$ cat config.mk
export PLATFORM = ihp-sg13g2
export DESIGN_NAME = bcd_display_seq
export DESIGN_NICKNAME = d
export VERILOG_FILES = /design/src/rtl/bcd_display_seq.sv
export SDC_FILE = /design/constraint.sdc
export NUM_CORES = 1
export LEC_CHECK = 0
export ABC_AREA = 1
export ABC_CLOCK_PERIOD_IN_PS = 1180
export BUFFER_PORTS_ARGS = -buffer_cell sg13g2_buf_2
export CORE_MARGIN = 17
export CORE_UTILIZATION = 37
export CTS_CLUSTER_SIZE = 4
export DETAILED_ROUTE_END_ITERATION = 6
export GPL_TIMING_DRIVEN = 0
export PLACE_DENSITY = 0.55
export SLEW_MARGIN = 20
export SYNTH_ARGS = -nofsm -noshare
export SYNTH_HDL_FRONTEND = slang
export SYNTH_SLANG_ARGS = --single-unit
export TNS_END_PERCENT = 50
$ cat constraint.sdc
create_clock -name clk -period 1.18 [get_ports clk]
set_input_delay 0 -clock clk [delete_from_list [all_inputs] [get_ports clk]]
set_output_delay 0 -clock clk [all_outputs]
set_load 0.05 [all_outputs]
$ cat src/rtl/bcd_display_seq.sv
// Iterative double-dabble binary-to-BCD converter driving DIGITS active-low 7-segment displays.
// One shift/add-3 step per clock; start is taken in IDLE/DONE, done pulses one cycle after step WIDTH.
module bcd_display_seq #(
    parameter int WIDTH         = 7,
    parameter int DIGITS        = 2,
    parameter bit BLANK_LEADING = 1'b1
) (
    input  logic                  clk,
    input  logic                  rst_n,
    input  logic                  start,
    input  logic [WIDTH-1:0]      num,
    output logic                  busy,
    output logic                  done,
    output logic                  overflow,
    output logic [4*DIGITS-1:0]   bcd,
    output logic [7*DIGITS-1:0]   seg
);
    localparam int BW = 4 * DIGITS;
    localparam int SW = 7 * DIGITS;
    localparam int CW = (WIDTH > 1) ? $clog2(WIDTH) : 1;
    localparam int XW = (WIDTH > 64) ? WIDTH : 64;
    localparam logic [CW-1:0] LAST = CW'(WIDTH - 1);

    function automatic logic [63:0] pow10(input int n);
        logic [63:0] p;
        p = 64'd1;
        for (int i = 0; i < n; i++) begin
            p = p * 64'd10;
        end
        return p;
    endfunction

    // Overflow threshold 10**DIGITS; exact for DIGITS <= 19.
    localparam logic [XW-1:0] LIMIT = XW'(pow10(DIGITS));

    function automatic logic [6:0] dec7(input logic [3:0] d);
        logic [6:0] s;
        case (d)
            4'd0:    s = 7'b1000000;
            4'd1:    s = 7'b1111001;
            4'd2:    s = 7'b0100100;
            4'd3:    s = 7'b0110000;
            4'd4:    s = 7'b0011001;
            4'd5:    s = 7'b0010010;
            4'd6:    s = 7'b0000010;
            4'd7:    s = 7'b1111000;
            4'd8:    s = 7'b0000000;
            4'd9:    s = 7'b0010000;
            default: s = 7'b1111110;
        endcase
        return s;
    endfunction

    function automatic logic [SW-1:0] render(input logic [BW-1:0] b, input logic ovf);
        logic [SW-1:0] s;
        logic          lead;
        s    = '0;
        lead = 1'b1;
        // lead stays set while every digit from the top down to k is zero
        for (int k = DIGITS - 1; k >= 0; k--) begin
            lead = lead && (b[4*k +: 4] == 4'd0);
            if (ovf) begin
                s[7*k +: 7] = 7'b0111111;
            end else if (BLANK_LEADING && lead && (k != 0)) begin
                s[7*k +: 7] = 7'b1111111;
            end else begin
                s[7*k +: 7] = dec7(b[4*k +: 4]);
            end
        end
        return s;
    endfunction

    typedef enum logic [1:0] {
        ST_IDLE,
        ST_SHIFT,
        ST_DONE
    } state_t;

    state_t          state_q, state_d;
    logic [CW-1:0]   cnt_q, cnt_d;
    logic [WIDTH-1:0] bin_q, bin_d;
    logic [BW-1:0]   work_q, work_d;
    logic            ovf_q, ovf_d;
    logic            overflow_q, overflow_d;
    logic [BW-1:0]   bcd_q, bcd_d;
    logic [SW-1:0]   seg_q, seg_d;

    logic [XW-1:0]   num_ext;
    logic [BW-1:0]   adj;
    logic [BW-1:0]   shifted;

    assign num_ext = XW'(num);

    always_comb begin
        state_d    = state_q;
        cnt_d      = cnt_q;
        bin_d      = bin_q;
        work_d     = work_q;
        ovf_d      = ovf_q;
        overflow_d = overflow_q;
        bcd_d      = bcd_q;
        seg_d      = seg_q;

        adj = work_q;
        for (int k = 0; k < DIGITS; k++) begin
            if (work_q[4*k +: 4] >= 4'd5) begin
                adj[4*k +: 4] = work_q[4*k +: 4] + 4'd3;
            end
        end
        // The carry out of the top digit is dropped: only the low DIGITS digits are kept.
        shifted = BW'({adj, bin_q[WIDTH-1]});

        case (state_q)
            ST_IDLE, ST_DONE: begin
                if (start) begin
                    state_d = ST_SHIFT;
                    cnt_d   = '0;
                    bin_d   = num;
                    work_d  = '0;
                    ovf_d   = (num_ext >= LIMIT);
                end else begin
                    state_d = ST_IDLE;
                end
            end
            ST_SHIFT: begin
                work_d = shifted;
                bin_d  = bin_q << 1;
                cnt_d  = cnt_q + CW'(1);
                if (cnt_q == LAST) begin
                    state_d    = ST_DONE;
                    bcd_d      = shifted;
                    seg_d      = render(shifted, ovf_q);
                    overflow_d = ovf_q;
                end
            end
            default: state_d = ST_IDLE;
        endcase
    end

    always_ff @(posedge clk) begin
        if (!rst_n) begin
            state_q    <= ST_IDLE;
            cnt_q      <= '0;
            bin_q      <= '0;
            work_q     <= '0;
            ovf_q      <= 1'b0;
            overflow_q <= 1'b0;
            bcd_q      <= '0;
            seg_q      <= render('0, 1'b0);
        end else begin
            state_q    <= state_d;
            cnt_q      <= cnt_d;
            bin_q      <= bin_d;
            work_q     <= work_d;
            ovf_q      <= ovf_d;
            overflow_q <= overflow_d;
            bcd_q      <= bcd_d;
            seg_q      <= seg_d;
        end
    end

    assign busy     = (state_q == ST_SHIFT);
    assign done     = (state_q == ST_DONE);
    assign overflow = overflow_q;
    assign bcd      = bcd_q;
    assign seg      = seg_q;

endmodule

$ cat ihp-sg13g2_excerpts/config.mk
# Some lines of ihp-sg13g2/config.mk
# A value set with ?= is a default, which the design's own settings replace.
export DONT_USE_CELLS += \
sg13g2_lgcp_1 \
sg13g2_sighold \
sg13g2_slgcp_1 \
sg13g2_dfrbp_2
export MIN_ROUTING_LAYER    ?= Metal2
export MAX_ROUTING_LAYER    ?= Metal5
$ cat ihp-sg13g2_excerpts/tech.lef
# Some lines of ihp-sg13g2/lef/sg13g2_tech.lef
LAYER Metal2
  TYPE ROUTING ;
  DIRECTION VERTICAL ;
  PITCH 0.48 ;
  WIDTH 0.20 ;
END Metal2
LAYER Metal3
  TYPE ROUTING ;
  DIRECTION HORIZONTAL ;
  PITCH 0.42 ;
  WIDTH 0.20 ;
END Metal3
LAYER Metal4
  TYPE ROUTING ;
  DIRECTION VERTICAL ;
  PITCH 0.48 ;
  WIDTH 0.20 ;
END Metal4
LAYER Metal5
  TYPE ROUTING ;
  DIRECTION HORIZONTAL ;
  PITCH 0.42 ;
  WIDTH 0.20 ;
END Metal5
# Some lines of ihp-sg13g2/lef/sg13g2_stdcell.lef
SITE CoreSite
  CLASS CORE ;
  SIZE 0.48 BY 3.78 ;
END CoreSite
$ cat ihp-sg13g2_excerpts/setRC.tcl
# Some lines of ihp-sg13g2/setRC.tcl
# kohm/um and pF/um, for estimates until the routed wires are extracted.
set_layer_rc -layer Metal2 -resistance 2.53519E-03 -capacitance 1.69121E-04
set_layer_rc -layer Metal3 -resistance 1.54329E-03 -capacitance 1.82832E-04
set_layer_rc -layer Metal4 -resistance 6.31424E-04 -capacitance 1.66454E-04
set_layer_rc -layer Metal5 -resistance 6.84051E-04 -capacitance 8.57431E-05
set_wire_rc -signal -resistance 2.07259E-03 -capacitance 1.73072E-04
set_wire_rc -clock -resistance 2.48603E-03 -capacitance 1.44812E-04
$ cat ihp-sg13g2_excerpts/cells.lib
/* Parts of the Liberty data used for synthesis and timing (excerpt, values as in the source).
   Cells: for some kinds of gate, the type with the most total area after synthesis of the first
   run. It also covers part of the worst setup path after layout of the first run. Delay tables are
   given for some arcs of that path, cut to the rows and columns near its slews and loads. Further
   tables are examples, with their first few index points only. Everything else is left out. */
/* ihp-sg13g2/lib/sg13g2_stdcell_typ_1p20V_25C.lib */
library (sg13g2_stdcell_typ_1p20V_25C) {
  delay_model : table_lookup;
  capacitive_load_unit (1,pf);
  leakage_power_unit : "1pW";
  time_unit : "1ns";
  voltage_unit : "1V";
  input_threshold_pct_fall : 50;
  input_threshold_pct_rise : 50;
  nom_temperature : 25;
  nom_voltage : 1.2;
  output_threshold_pct_fall : 50;
  output_threshold_pct_rise : 50;
  slew_lower_threshold_pct_fall : 20;
  slew_lower_threshold_pct_rise : 20;
  slew_upper_threshold_pct_fall : 80;
  slew_upper_threshold_pct_rise : 80;
  operating_conditions (sg13g2_stdcell_typ_1p20V_25C) {
    process : 1;
    temperature : 25;
    voltage : 1.2;
  }
  lu_table_template (TIMING_DELAY_7x7ds1) {
    variable_1 : input_net_transition;
    variable_2 : total_output_net_capacitance;
  }
  power_lut_template (passive_POWER_7x1ds1) {
    variable_1 : input_transition_time;
  }
  cell (sg13g2_a21oi_1) {
    area : 9.072;
    cell_leakage_power : 114.477;
    pin (Y) {
      direction : "output";
      function : "!((A1*A2)+B1)";
    }
    pin (A1) {
      direction : "input";
      capacitance : 0.00301392;
    }
    pin (A2) {
      direction : "input";
      capacitance : 0.00304949;
    }
    pin (B1) {
      direction : "input";
      capacitance : 0.00287829;
    }
  }
  cell (sg13g2_buf_2) {
    area : 9.072;
    pin (X) {
      direction : "output";
      function : "A";
      timing () {
        related_pin : "A";
        timing_sense : positive_unate;
        timing_type : combinational;
        cell_rise (TIMING_DELAY_7x7ds1) {
          index_1 ("0.0186, 0.0966, 0.174");
          index_2 ("0.001, 0.0468, 0.078");
          values ( \
            "0.0560683, 0.126202, 0.169967", \
            "0.0935084, 0.164723, 0.20844", \
            "0.117733, 0.190429, 0.234213" \
          );
        }
      }
    }
    pin (A) {
      direction : "input";
      capacitance : 0.00261926;
    }
  }
  cell (sg13g2_dfrbpq_1) {
    area : 48.9888;
    cell_leakage_power : 510.516;
    pin (Q) {
      direction : "output";
      function : "IQ";
      timing () {
        related_pin : "CLK";
        timing_sense : non_unate;
        timing_type : rising_edge;
        cell_rise (TIMING_DELAY_7x7ds1) {
          index_1 ("0.0186, 0.0966");
          index_2 ("0.001, 0.0234, 0.039");
          values ( \
            "0.156312, 0.221556, 0.264872", \
            "0.193883, 0.259702, 0.303134" \
          );
        }
      }
    }
    pin (CLK) {
      direction : "input";
      capacitance : 0.00276968;
      internal_power () {
        rise_power (passive_POWER_7x1ds1) {
          index_1 ("0.0186, 0.0966, 0.174");
          values ( \
            "0.0110468, 0.0106605, 0.0106869" \
          );
        }
      }
    }
    pin (D) {
      direction : "input";
      capacitance : 0.00141962;
    }
    pin (RESET_B) {
      direction : "input";
      capacitance : 0.00508666;
    }
    ff (IQ,IQN) {
      clear : "RESET_B'";
      clocked_on : "CLK";
      next_state : "D";
    }
  }
  cell (sg13g2_inv_2) {
    area : 7.2576;
    pin (Y) {
      direction : "output";
      function : "!(A)";
      timing () {
        related_pin : "A";
        timing_sense : negative_unate;
        timing_type : combinational;
        cell_fall (TIMING_DELAY_7x7ds1) {
          index_1 ("0.0186, 0.0966");
          index_2 ("0.001, 0.0468");
          values ( \
            "0.0173028, 0.0716669", \
            "0.0342181, 0.117249" \
          );
        }
      }
    }
    pin (A) {
      direction : "input";
      capacitance : 0.00567488;
    }
  }
  cell (sg13g2_nand2_1) {
    area : 7.2576;
    cell_leakage_power : 81.2456;
    pin (Y) {
      direction : "output";
      function : "!(A*B)";
    }
    pin (A) {
      direction : "input";
      capacitance : 0.00288593;
    }
    pin (B) {
      direction : "input";
      capacitance : 0.00297812;
    }
  }
  cell (sg13g2_nand2_2) {
    area : 10.8864;
    pin (Y) {
      direction : "output";
      function : "!(A*B)";
      timing () {
        related_pin : "B";
        timing_sense : negative_unate;
        timing_type : combinational;
        cell_fall (TIMING_DELAY_7x7ds1) {
          index_1 ("0.0186, 0.0966");
          index_2 ("0.001, 0.0468");
          values ( \
            "0.0335398, 0.133185", \
            "0.0573555, 0.170153" \
          );
        }
      }
    }
    pin (A) {
      direction : "input";
      capacitance : 0.00559162;
    }
    pin (B) {
      direction : "input";
      capacitance : 0.00571313;
    }
  }
  cell (sg13g2_nor2_1) {
    area : 7.2576;
    cell_leakage_power : 82.9235;
    pin (Y) {
      direction : "output";
      function : "!(A+B)";
    }
    pin (A) {
      direction : "input";
      capacitance : 0.00304068;
    }
    pin (B) {
      direction : "input";
      capacitance : 0.00291906;
    }
  }
  cell (sg13g2_nor2_2) {
    area : 10.8864;
    pin (Y) {
      direction : "output";
      function : "!(A+B)";
      timing () {
        related_pin : "B";
        timing_sense : negative_unate;
        timing_type : combinational;
        cell_rise (TIMING_DELAY_7x7ds1) {
          index_1 ("0.0186, 0.0966, 0.174");
          index_2 ("0.001, 0.0234");
          values ( \
            "0.0310609, 0.0993172", \
            "0.0515849, 0.133242", \
            "0.062146, 0.161613" \
          );
        }
      }
    }
    pin (A) {
      direction : "input";
      capacitance : 0.00580332;
    }
    pin (B) {
      direction : "input";
      capacitance : 0.00560432;
    }
  }
  cell (sg13g2_o21ai_1) {
    area : 9.072;
    cell_leakage_power : 126.64;
    pin (Y) {
      direction : "output";
      function : "!((A1+A2)*B1)";
    }
    pin (A1) {
      direction : "input";
      capacitance : 0.00337155;
    }
    pin (A2) {
      direction : "input";
      capacitance : 0.0033406;
    }
    pin (B1) {
      direction : "input";
      capacitance : 0.00320963;
    }
  }
}
== After elaboration in Yosys (flattened, before gate mapping) ==
Memories as Yosys holds them, arrays and structs flattened.
Index checks and enable logic that the tools add are counted.

* Register bits: 44
* Memory bits (read-only): 224
* Output and inout port bits: 25
* Word-level logic and storage cells: 42
* Memories kept: 2

* Add/subtract/negate cells: 3
* Order comparisons: 3
* Eq/ne operators: 5
* Mux-type cells: 14
* Reduce and logical (&&, ||, !) cells: 7

{| class="wikitable"
|+ Memory list
! memory !! words !! width !! rd ports !! clocked after memory_dff !! wr ports !! line !! RTL
|-
| (name not given) || 16 || 7 || 1 || 0 || 0 || 38 || <nowiki>case (d)</nowiki>
|-
| (name not given) || 16 || 7 || 1 || 0 || 0 || 38 ||
|}

{| class="wikitable"
|+ Operator list
! operator !! count
|-
| $mux W7 || 4
|-
| $pmux W8 S2 || 1
|-
| $pmux W7 S2 || 1
|-
| $ge A4 B3 Y1 const B || 2
|-
| $mux W8 || 1
|-
| $ge A7 B7 Y1 const B || 1
|-
| $mux W3 || 2
|-
| $pmux W3 S2 || 1
|-
| $reduce_and A2 Y1 || 3
|-
| $add A4 B2 Y4 const B || 1
|-
| $logic_not A4 Y1 || 1
|-
| $mux W4 || 1
|-
| $pmux W2 S2 || 1
|-
| $add A3 B1 Y3 const B || 1
|-
| $add A3 B2 Y3 const B || 1
|-
| $eq A3 B3 Y1 const B || 1
|-
| $eq A2 B1 Y1 const B || 1
|-
| $eq A2 B2 Y1 const B || 1
|-
| $logic_not A2 Y1 || 1
|-
| $mux W2 || 1
|-
| $ne A2 B1 Y1 const B || 1
|-
| $ne A2 B2 Y1 const B || 1
|-
| $reduce_bool A2 Y1 || 1
|-
| $reduce_or A2 Y1 || 1
|-
| $mux W1 || 1
|}

== Depth between registers and ports, before layout ==
Gate-level depths: netlist of the first run.

* Depth in word-level cells: 5
* Gate-level depth with buffers: 13
* Gate-level depth less buffers: 13

== Worst setup path after synthesis of the first run ==
OpenSTA, ideal clock, no wires.

* Kind: flip-flop to flip-flop
* From: register state_q[0]
* To: register seg_q[11] (netlist: seg[11])
* Arrival: 0.975 ns
* Setup slack: 0.082 ns
* Cell stages (with the launch flop): 12
* Buffers on the path: 0
* Clock period less this slack: 1.098 ns
* Cells stage by stage: dfrbpq_1 inv_1 nor2_2 inv_4 nor2_2 inv_4 nor2_2 inv_1 nor3_2 nand2_1 o21ai_1 nand2_1

* Word-level cells in the longest chain between the ends: 2

{| class="wikitable"
|+ RTL lines
! element !! line !! RTL
|-
| start: declaration || 79 || <nowiki>state_t state_q, state_d;</nowiki>
|-
| start signal: assignment || 151 || <nowiki>state_q <= state_d;</nowiki>
|-
| $eq A2 B1 Y1 || 113 || <nowiki>case (state_q)</nowiki>
|-
| $reduce_and A2 Y1 (no source line) || n/a ||
|-
| end signal: assignment || 149 || <nowiki>seg_q <= render('0, 1'b0);</nowiki>
|-
| end signal: assignment || 158 || <nowiki>seg_q <= seg_d;</nowiki>
|-
| end: declaration || 86 || <nowiki>logic [SW-1:0] seg_q, seg_d;</nowiki>
|}

No other way between the ends.
A chain may end at the register's enable or synchronous reset.

== Worst setup path after layout of the first run ==
* From: register state_q[0]
* To: register seg_q[1] (netlist: seg[1])

The elaborated chain is that of the path after synthesis.

== Cells and area after synthesis of the first run, for the excerpt's cell types ==
{| class="wikitable"
|+ Instances and area
! library cell !! count !! area (µm²)
|-
| dfrbpq_1 || 44 || 2155.5
|-
| nand2_1 || 75 || 544.3
|-
| a21oi_1 || 30 || 272.2
|-
| nor2_1 || 37 || 268.5
|-
| o21ai_1 || 28 || 254.0
|-
| nor2_2 || 3 || 32.7
|-
| other types (14) || 78 || 632.9
|-
| all cells || 295 || 4160.1
|}

== Cell delays on the worst setup path of the routed design of the first run ==
Extracted parasitics: loads include the wires, and delays are computed at the effective capacitance, not at the whole load.

* Kind: flip-flop to flip-flop
* Clock arrival at the launching flip-flop: 0.2290 ns

{| class="wikitable"
|+ Arc by arc
! library cell !! pins !! transitions !! input wire delay (ns) !! input slew (ns) !! load capacitance (pF) !! cell delay (ns) !! output arrival (ns)
|-
| dfrbpq_1 || CLK -> Q || rise -> rise || 0.0000 || 0.0425 || 0.0090 || 0.1911 || 0.4201
|-
| inv_2 || A -> Y || rise -> fall || 0.0000 || 0.0462 || 0.0171 || 0.0458 || 0.4659
|-
| nor2_2 || B -> Y || fall -> rise || 0.0002 || 0.0359 || 0.0166 || 0.0852 || 0.5514
|-
| inv_4 || A -> Y || rise -> fall || 0.0002 || 0.0855 || 0.0147 || 0.0417 || 0.5933
|-
| nor2_2 || A -> Y || fall -> rise || 0.0002 || 0.0276 || 0.0227 || 0.1074 || 0.7009
|-
| inv_4 || A -> Y || rise -> fall || 0.0006 || 0.1185 || 0.0131 || 0.0464 || 0.7478
|-
| buf_8 || A -> X || fall -> fall || 0.0001 || 0.0314 || 0.0454 || 0.0846 || 0.8325
|-
| nor2_2 || B -> Y || fall -> rise || 0.0005 || 0.0317 || 0.0146 || 0.0771 || 0.9101
|-
| buf_2 || A -> X || rise -> rise || 0.0001 || 0.0820 || 0.0127 || 0.1046 || 1.0148
|-
| nand2_2 || B -> Y || rise -> fall || 0.0002 || 0.0386 || 0.0136 || 0.0679 || 1.0830
|-
| o21ai_1 || B1 -> Y || fall -> rise || 0.0002 || 0.0584 || 0.0039 || 0.0496 || 1.1327
|-
| a21oi_1 || A1 -> Y || rise -> fall || 0.0000 || 0.0762 || 0.0031 || 0.0710 || 1.2037
|}

* Arrival: 1.2037 ns
* Data required time: 1.2899 ns
* Setup slack: 0.0862 ns

==> impl_metrics.toml, run 1 <==
[layout]
layout_common_cells = "nand2_1 (57), tiehi (44), buf_2 (40), dfrbpq_1 (37)"
fill_cells = 676
drive_gt1_share_pct = 26.3
n_antenna_cell = 0
fin_cells = 418
syn_to_final_growth_pct = 30.9
final_common_cell = "nand2_1"
nets = 426

[pwr]
pwr-share-seq_pct = 71.1
power.switching_w = 0.000484
power.total_w = 0.00286
power.density_nw_per_um2 = 525
share_comb_of_total_power_pct = 6.9
cellLeakagePower_nw = 349
p_sw_share_pct = 16.9
internal_power_w = 0.00238
vdd_drop_max_mv = 5.59
power_frac_clock_pct = 22.1

[detailed_routing]
wl_metal3_um = 3890
dr.pass1.iters = 4
dr_wl_metal4_um = 133
num_vias = 2161
wl_metal2_um = 4990
wl_per_cell_um = 21.5
ant_nets = 0
avgViaCountPerCell = 5.17
drt_iter0_drc = 86
drt-total-wl_um = 9010
drc = 0

[global_routing]
antenna_found_initial = 0
grt_pass1_vias = 2249
grt_usage_pct = 6.41
overflow = 0
grt_pass1_wl_um = 13800
grt_start_max_net_pins = 9

[placement]
hpwlAfterDp_um = 6710
io_buffers = 34
dp.cells = 382
place.gp.congestion = 0.457

[timing]
worstMarginPinSlew_ns = 0.252
rsz0062_at_grt = "true"
finalClockSkew_ns = 0.00604
slew_headroom_pct = 89.9
final.period_utilization_pct = 92.7
slew_viol_final = 0
finalSetupViolCount = 0
fanout_violations = 0
max_freq_ghz = 0.914
hold_viol = 0
layout_min_cycle_time_ns = 1.09

[clock_tree]
clkTransAtPathRegs_ns = 0.05
cts_sinks = 44
clk_path_buf_depth = 2
insertion_delay_ns = 0.23
htree_levels = 3
cts_tree = "built"
cts_buffers = 9
clockRootBuffer = "buf_4"

[setup_path]
r2r_cells = 11
end_kind = "flop"
worstPathRequired_ns = 1.29
cp_max_fo = 8
setup.worst_path.class = "reg -> reg"
cp.arrival_ns = 1.20
start_kind = "flop"
r2r_slack_ns = 0.09

[flow_run]
cap_violations = 0

[logic_synthesis]
syn_inst = 295
syn_area_um2 = 4160
syn_avg_cell_area_um2 = 14.1
synth-seq-area-share_pct = 51.8
synth_warnings = 1
ys_types = 20
ys_seq_elements = 44

[floorplanning]
die_h_um = 140
start_util_pct = 38.6
die_x_um = 140
fp-row-count = 27
io_pins = 35
die-area_um2 = 19600
nWellTaps = 0
core_um2 = 10800

[min_path]
min_path_cells = 3
hp-class = "in -> reg"

[status]
status = "finished, final reports clean"
## worst max-delay path: stages (launching register included)
cell and delay [ns]:
dfrbpq_1 0.19, inv_2 0.05, nor2_2 0.09, inv_4 0.04, nor2_2 0.11, inv_4 0.05, buf_8 0.08, nor2_2 0.08
buf_2 0.10, nand2_2 0.07, o21ai_1 0.05, a21oi_1 0.07
## routing by layer
layer / part of all wire [%] / vias to the layer above / GRT usage, %
Metal5: 0 / - / 0
Metal4: 1.5 / 0 / 0
Metal3: 43 / 20 / 10.8
Metal2: 55 / 937 / 15.3
Metal1: - / 1204 / -
## sequential cells by signal (all words and copies together) (netlist names)
register	count
bcd	8
seg	14
state_q	2
bin_q	7
ovf_q	1
cnt_q	3
work_q	8
overflow	1
## metrics by stage
stage	hold slack [ns]	TNS (ns)	utilization (%)	area, um^2	setup WS [ns]
floorplan	0.110	0	-	4470	0.0817
global placement	0.205	-4.09	44.4	4780	-0.289
detailed placement	0.210	-7.36	45.0	4850	-0.409
CTS	0.0147	-0.00923	48.2	5200	-0.00923
global route	0.0288	-0.0327	50.5	5450	-0.0138
finish	0.0311	0	50.5	5450	0.0862
## layout make-up
type                       instances  area, um^2  share of cell area [%]
sequential                        44        2170                    39.8
multi-input combinational        214        1910                    35.0
timing repair buffer              67         660                    12.1
tie                               44         319                    5.86
inverter                          28         178                    3.26
clock buffer                       9         131                    2.40
buffer                             8        61.7                    1.13
clock inverter                     4        21.8                   0.400
## logic make-up (layout without fill, tap and decap cells)
kind of cell | after synthesis | in the layout | share of synthesized area [%]
buf+inv | 36 | 116 | 5.32
other cells | 1 | 44 | 0.174
flops | 44 | 44 | 51.8
simple gates | 147 | 147 | 27.6
compound gates | 67 | 67 | 15.1
## worst paths after layout
kind                                start               endpoint
setup / recovery  state_q[0]$_SDFFE_PN0P_    seg[1]$_SDFFE_PN0P_
hold / removal                     num[6]  bin_q[6]$_SDFFE_PN0P_
hold reg to reg     cnt_q[2]$_SDFFE_PN0P_  cnt_q[2]$_SDFFE_PN0P_
setup reg to reg  state_q[0]$_SDFFE_PN0P_    seg[1]$_SDFFE_PN0P_
## timing repair
action | 4_1_cts | 5_1_grt
hold buffers | 4 | 0
resized for setup | 25 | 45
endpoints found under the hold margin | 4 | 0
pin swaps | 4 | 9
setup buffers | 7 | 12
endpoints found under the setup margin | 37 | 34
## power groups by stage
| stage | sequential [W] | clock [W] | combinational (W) |
|---|---|---|---|
| 6_report | 0.00203 | 0.000631 | 0.000196 |
| 5_1_grt | 0.00203 | 0.000713 | 0.000221 |
| 4_1_cts | 0.00203 | 0.000660 | 0.000182 |
| 3_5_place_dp | 0.00205 | 0 | 0.000167 |
| 3_3_place_gp | 0.00205 | 0 | 0.000157 |
| 2_1_floorplan | 0.00205 | 0 | 0.000110 |
## Yosys cell counts (all sizes together)
library cell  count  share of area [%]
nand3            14                3.1
a22oi             8                2.1
or2               1               0.22
a221oi            1               0.35
o21ai            28                6.1
nand2            75                 13
a21oi            30                6.5
buf               8                1.4
nand2b            4               0.87
nor2b             4               0.87
nand4             1               0.26
inv              28                3.9
nor2             40                7.2
nand3b            1               0.31
dfrbpq           44                 52
tiehi             1               0.17
nor3              7                1.7
Power figures use the tool's default switching activity.
==> run 2: changes to the inputs <==
--- a/config.mk
+++ b/config.mk
@@ -9,13 +9,14 @@
 export ABC_CLOCK_PERIOD_IN_PS = 1180
 export BUFFER_PORTS_ARGS = -buffer_cell sg13g2_buf_2
 export CORE_MARGIN = 17
-export CORE_UTILIZATION = 37
+export CORE_UTILIZATION = 51
 export CTS_CLUSTER_SIZE = 4
 export DETAILED_ROUTE_END_ITERATION = 6
 export GPL_TIMING_DRIVEN = 0
-export PLACE_DENSITY = 0.55
+export PLACE_DENSITY = 0.74
+export SETUP_SLACK_MARGIN = 0.4
 export SLEW_MARGIN = 20
 export SYNTH_ARGS = -nofsm -noshare
 export SYNTH_HDL_FRONTEND = slang
 export SYNTH_SLANG_ARGS = --single-unit
-export TNS_END_PERCENT = 50
+export TNS_END_PERCENT = 20
==> run 2 against run 1 <==
Against the previous run:
- the flow now finishes with violations (negative setup slack)
- flip-flop and latch count unchanged
- routed wire length grew 24%
- sequential share of layout area shrank 5.8 points
- cell area up 17%
- sequential power about the same
- utilization is 31 points higher
- clock skew is 0.0024 ns higher
- cell count grew 14%
- first-iteration DRC count rose to 2.7 times the previous value
- largest cell class unchanged
==> impl_metrics.toml, run 2 (synthesis results as in run 1) <==
[status]
status = "finished with violations"
violations = "negative setup slack"

[clock_tree]
cts_tree = "built"
insertion_delay_ns = 0.23
cts_buffers = 9
clk_path_buf_depth = 2
clockRootBuffer = "buf_4"
clkTransAtPathRegs_ns = 0.05
cts_sinks = 44
htree_levels = 3

[detailed_routing]
avgViaCountPerCell = 5.53
drc = 0
ant_nets = 0
drt_iter0_drc = 235
num_vias = 2632
dr.pass1.iters = 4
drt-total-wl_um = 11200
wl_per_cell_um = 23.5

[setup_path]
start_kind = "flop"
worstPathRequired_ns = 1.29
cpPeakStageDelay_ns = 0.19
end_kind = "flop"
path_cells = "nand3b_1 -> buf_1 -> buf_2 -> buf_2 -> buf_1 -> buf_1 -> buf_1 -> buf_1 -> buf_1 -> buf_1 -> buf_1 -> nor2_2 -> nor3_1"
cp_max_fo = 2
path_delay_family = "buffers and inverters"
setup.worst_path.class = "reg -> reg"
path_depth = 13
cp.arrival_ns = 1.39
r2r_cells = 13
slowest_stage = "dfrbpq_2"
worst-path-buf-inv = 10
path_common_cell = "buf_1"

[timing]
fanout_violations = 0
fin_ws_ns = -0.0966
finalClockSkew_ns = 0.00840
worstMarginPinSlew_ns = 0.223
max_freq_ghz = 0.783
final.period_utilization_pct = 108
slew_headroom_pct = 91.1
slew_viol_final = 0
rsz0062_at_grt = "true"
layout_min_cycle_time_ns = 1.28
hold_viol = 0
finalSetupViolCount = 7
hold_slack_ns = 0.0358

[layout]
seqCellArea_um2 = 2170
n_antenna_cell = 0
multi_input_area_um2 = 1960
layout_common_cells = "buf_1 (66), nand2_1 (48), tiehi (44), buf_2 (43), dfrbpq_1 (36)"
final_common_cell = "buf_1"
drive_gt1_share_pct = 30.9
largest_register_ffs = 14
nets = 481
fill_cells = 285
syn_to_final_growth_pct = 53.4

[global_routing]
grt_pass1_wl_um = 14900
overflow = 0
antenna_found_initial = 0
grt_pass1_vias = 2417
grt_usage_pct = 8.71
grt_start_max_net_pins = 9

[placement]
dp_slack_ns = -0.316
io_buffers = 34
hpwlAfterDp_um = 6490
place.gp.congestion = 0.455

[floorplanning]
start_util_pct = 53.3
nWellTaps = 0
die_h_um = 124
fp-row-count = 23
die-area_um2 = 15500
die_x_um = 124
io_pins = 35
core_um2 = 7800

[min_path]
min_path_cells = 4
hp-class = "in -> reg"

[pwr]
power.total_w = 0.00306
vdd_drop_max_mv = 4.53
power.density_nw_per_um2 = 479
cellLeakagePower_nw = 145

[flow_run]
cap_violations = 0
## run 2: path summary, 6_finish.rpt
kind / startpoint / to / slack (ns)
setup / recovery: cnt_q[0]$_SDFFE_PN0P_ / state_q[0]$_SDFFE_PN0P_ / -0.1
hold / removal: rst_n / seg[5]$_SDFFE_PN0P_ / 0.04
setup reg to reg: cnt_q[0]$_SDFFE_PN0P_ / state_q[0]$_SDFFE_PN0P_ / -0.1
hold reg to reg: bcd[1]$_SDFFE_PN0P_ / bcd[1]$_SDFFE_PN0P_ / 0.30
## run 2: stage by stage
stage	std cells	utilization, %	cell area [um^2]	TNS (ns)
after global placement	372	61.9	4830	-1.47
after global routing	476	81.8	6380	-1.28
after floorplan	338	-	4520	0
after CTS	447	73.2	5710	0
final	476	81.8	6380	-0.279
after detailed placement	382	62.8	4900	-5.02
## run 2: power breakdown
group / internal [W] / switching, W
combinational: 0.000174 / 0.000167
sequential: 0.00201 / 0.0000180
clock: 0.000320 / 0.000367
## run 2: cell type report
cell class	count	area share, %
repair buffers	122	21.8
plain buffers	8	2.62
clock inverters	4	0.341
multi-input cells	214	30.8
inverters	28	3.10
clock buffers	12	2.39
flip-flops and latches	44	34.0
tie cells	44	5.00
## run 2: metal layers
layer	up-vias	routed length [um]	global-route usage, %	share of wire [%]
Metal2	1178	5720	23.2	51
Metal5	-	5	0	0.045
Metal4	2	1130	0.524	10
Metal1	1318	-	-	-
Metal3	134	4300	12.6	39
## run 2: worst min-delay path: cells and delay by family
family | cells | cell delay, ns
compound gates | 2 | 0.08
buf+inv | 2 | 0.16
## run 2: what timing repair did
action	CTS	global route
gates resized for setup	52	64
endpoints found under the hold margin	3	0
setup endpoints to repair	45	45
pin swaps	13	27
hold buffers	4	0
gates cloned	0	0
setup buffers	45	29
==> run 3: changes to the inputs <==
--- a/config.mk
+++ b/config.mk
@@ -13,7 +13,7 @@
 export CTS_CLUSTER_SIZE = 4
 export DETAILED_ROUTE_END_ITERATION = 6
 export GPL_TIMING_DRIVEN = 0
-export PLACE_DENSITY = 0.74
+export PLACE_DENSITY = 0.77
 export SETUP_SLACK_MARGIN = 0.4
 export SLEW_MARGIN = 20
 export SYNTH_ARGS = -nofsm -noshare
==> run 3 against run 2 <==
Against the previous run:
- the run now ends clean
- die area unchanged
- cell area down 5.1%
- highest routed layer is now Metal4
- utilization down 4.1 points
- largest power group unchanged
==> impl_metrics.toml, run 3 (synthesis results as in run 1) <==
[timing]
fanout_violations = 0
finalClockSkew_ns = 0.00658
worstMarginPinSlew_ns = 0.231
fin_ws_ns = 0.00440
layout_min_cycle_time_ns = 1.18
final.period_utilization_pct = 99.6
rsz0062_at_grt = "true"
hold_viol = 0
hold_slack_ns = 0.0540
slew_viol_final = 0
slew_headroom_pct = 90.8
finalSetupViolCount = 0
max_freq_ghz = 0.851
final.setup.tns_ns = 0

[placement]
dp.cells = 382
io_buffers = 34
dp_slack_ns = -0.313
place.gp.congestion = 0.455
hpwlAfterDp_um = 6230

[pwr]
power.density_nw_per_um2 = 482
vdd_drop_max_mv = 4.35
power.total_w = 0.00292
cellLeakagePower_nw = 151

[status]
status = "finished, final reports clean"

[layout]
syn_to_final_growth_pct = 45.7
layout_common_cells = "buf_1 (59), tiehi (44), nand2_1 (41), buf_2 (41), nand2_2 (34)"
final_common_cell = "buf_1"
fill_cells = 336
largest_register_ffs = 14
fin_cells = 460
multi_input_area_um2 = 2020
seqCellArea_um2 = 2180
drive_gt1_share_pct = 33.7
nets = 465
n_antenna_cell = 0

[detailed_routing]
num_vias = 2568
ant_nets = 0
drt-total-wl_um = 10400
avgViaCountPerCell = 5.58
wl_per_cell_um = 22.6
dr.pass1.iters = 4
drc = 0
drt_iter0_drc = 131

[setup_path]
worstPathRequired_ns = 1.28
start_kind = "flop"
end_kind = "flop"
setup.worst_path.class = "reg -> reg"
cp.arrival_ns = 1.28
cp_max_fo = 2

[clock_tree]
clk_path_buf_depth = 2
cts_tree = "built"
cts_buffers = 9
clockRootBuffer = "buf_4"
htree_levels = 3
insertion_delay_ns = 0.23
clkTransAtPathRegs_ns = 0.05
cts_sinks = 44

[global_routing]
grt_pass1_vias = 2375
grt_start_max_net_pins = 9
grt_usage_pct = 8.70
grt_pass1_wl_um = 14900
overflow = 0
antenna_found_initial = 0

[floorplanning]
die_x_um = 124
io_pins = 35
die_h_um = 124
fp-row-count = 23
die-area_um2 = 15500
start_util_pct = 53.3
nWellTaps = 0
core_um2 = 7800

[min_path]
hp-class = "in -> reg"

[flow_run]
cap_violations = 0
==> run 3: cell types whose count changed in the layout (fill, tap and decap cells not counted), sizes merged <==
cell,previous run,this run
buf,138,122
==> run 3: power breakdown <==
group          total, W  switching, W  internal, W
registers       0.00203     0.0000173      0.00202
clock network  0.000663      0.000344     0.000319
logic          0.000225      0.000141    0.0000835
==> run 3: final cells by class <==
type | instances | share of cell area [%]
inverters | 28 | 3.44
multi-input cells | 214 | 33.4
repair buffers | 106 | 17.6
clock inverters | 4 | 0.359
tie cells | 44 | 5.27
plain buffers | 8 | 1.53
flip-flops and latches | 44 | 35.9
clock buffers | 12 | 2.51
==> run 3: path summary, 6_finish.rpt <==
path	start	endpoint	slack, ns	cells after the start
setup / recovery	cnt_q[0]$_SDFFE_PN0P_	state_q[0]$_SDFFE_PN0P_	0.004	12
hold / removal	rst_n	seg[5]$_SDFFE_PN0P_	0.05	4
setup reg to reg	cnt_q[0]$_SDFFE_PN0P_	state_q[0]$_SDFFE_PN0P_	0.004	12
hold reg to reg	bcd[1]$_SDFFE_PN0P_	bcd[1]$_SDFFE_PN0P_	0.30	2
==> run 3: what timing repair did <==
item / CTS / global route
setup buffers: 48 / 10
hold buffers: 4 / 0
pin swaps: 28 / 23
gates resized for setup: 71 / 39
endpoints found under the setup margin: 45 / 45
hold endpoints to repair: 3 / 0
==> run 3: layer usage <==
| metal | track usage, % | wire [um] |
|---|---|---|
| Metal3 | 12.3 | 4080 |
| Metal5 | 0 | 0 |
| Metal4 | 0.308 | 978 |
| Metal2 | 23.7 | 5340 |
==> run 3: worst max-delay path: stages (launching register included) <==
cell      delay, ns
dfrbpq_2       0.19
nand3b_1       0.15
buf_1          0.10
buf_1          0.07
buf_1          0.07
buf_2          0.07
buf_1          0.06
buf_1          0.07
buf_1          0.07
buf_1          0.07
buf_1          0.07
nor2_2         0.04
nor3_1         0.03
==> run 3: stage by stage <==
stage	utilization [%]	cell area, um^2
6_report	77.7	6060
4_1_cts	74.2	5790
3_3_place_gp	61.9	4830
2_1_floorplan	-	4520
5_1_grt	77.7	6060
3_5_place_dp	62.8	4900
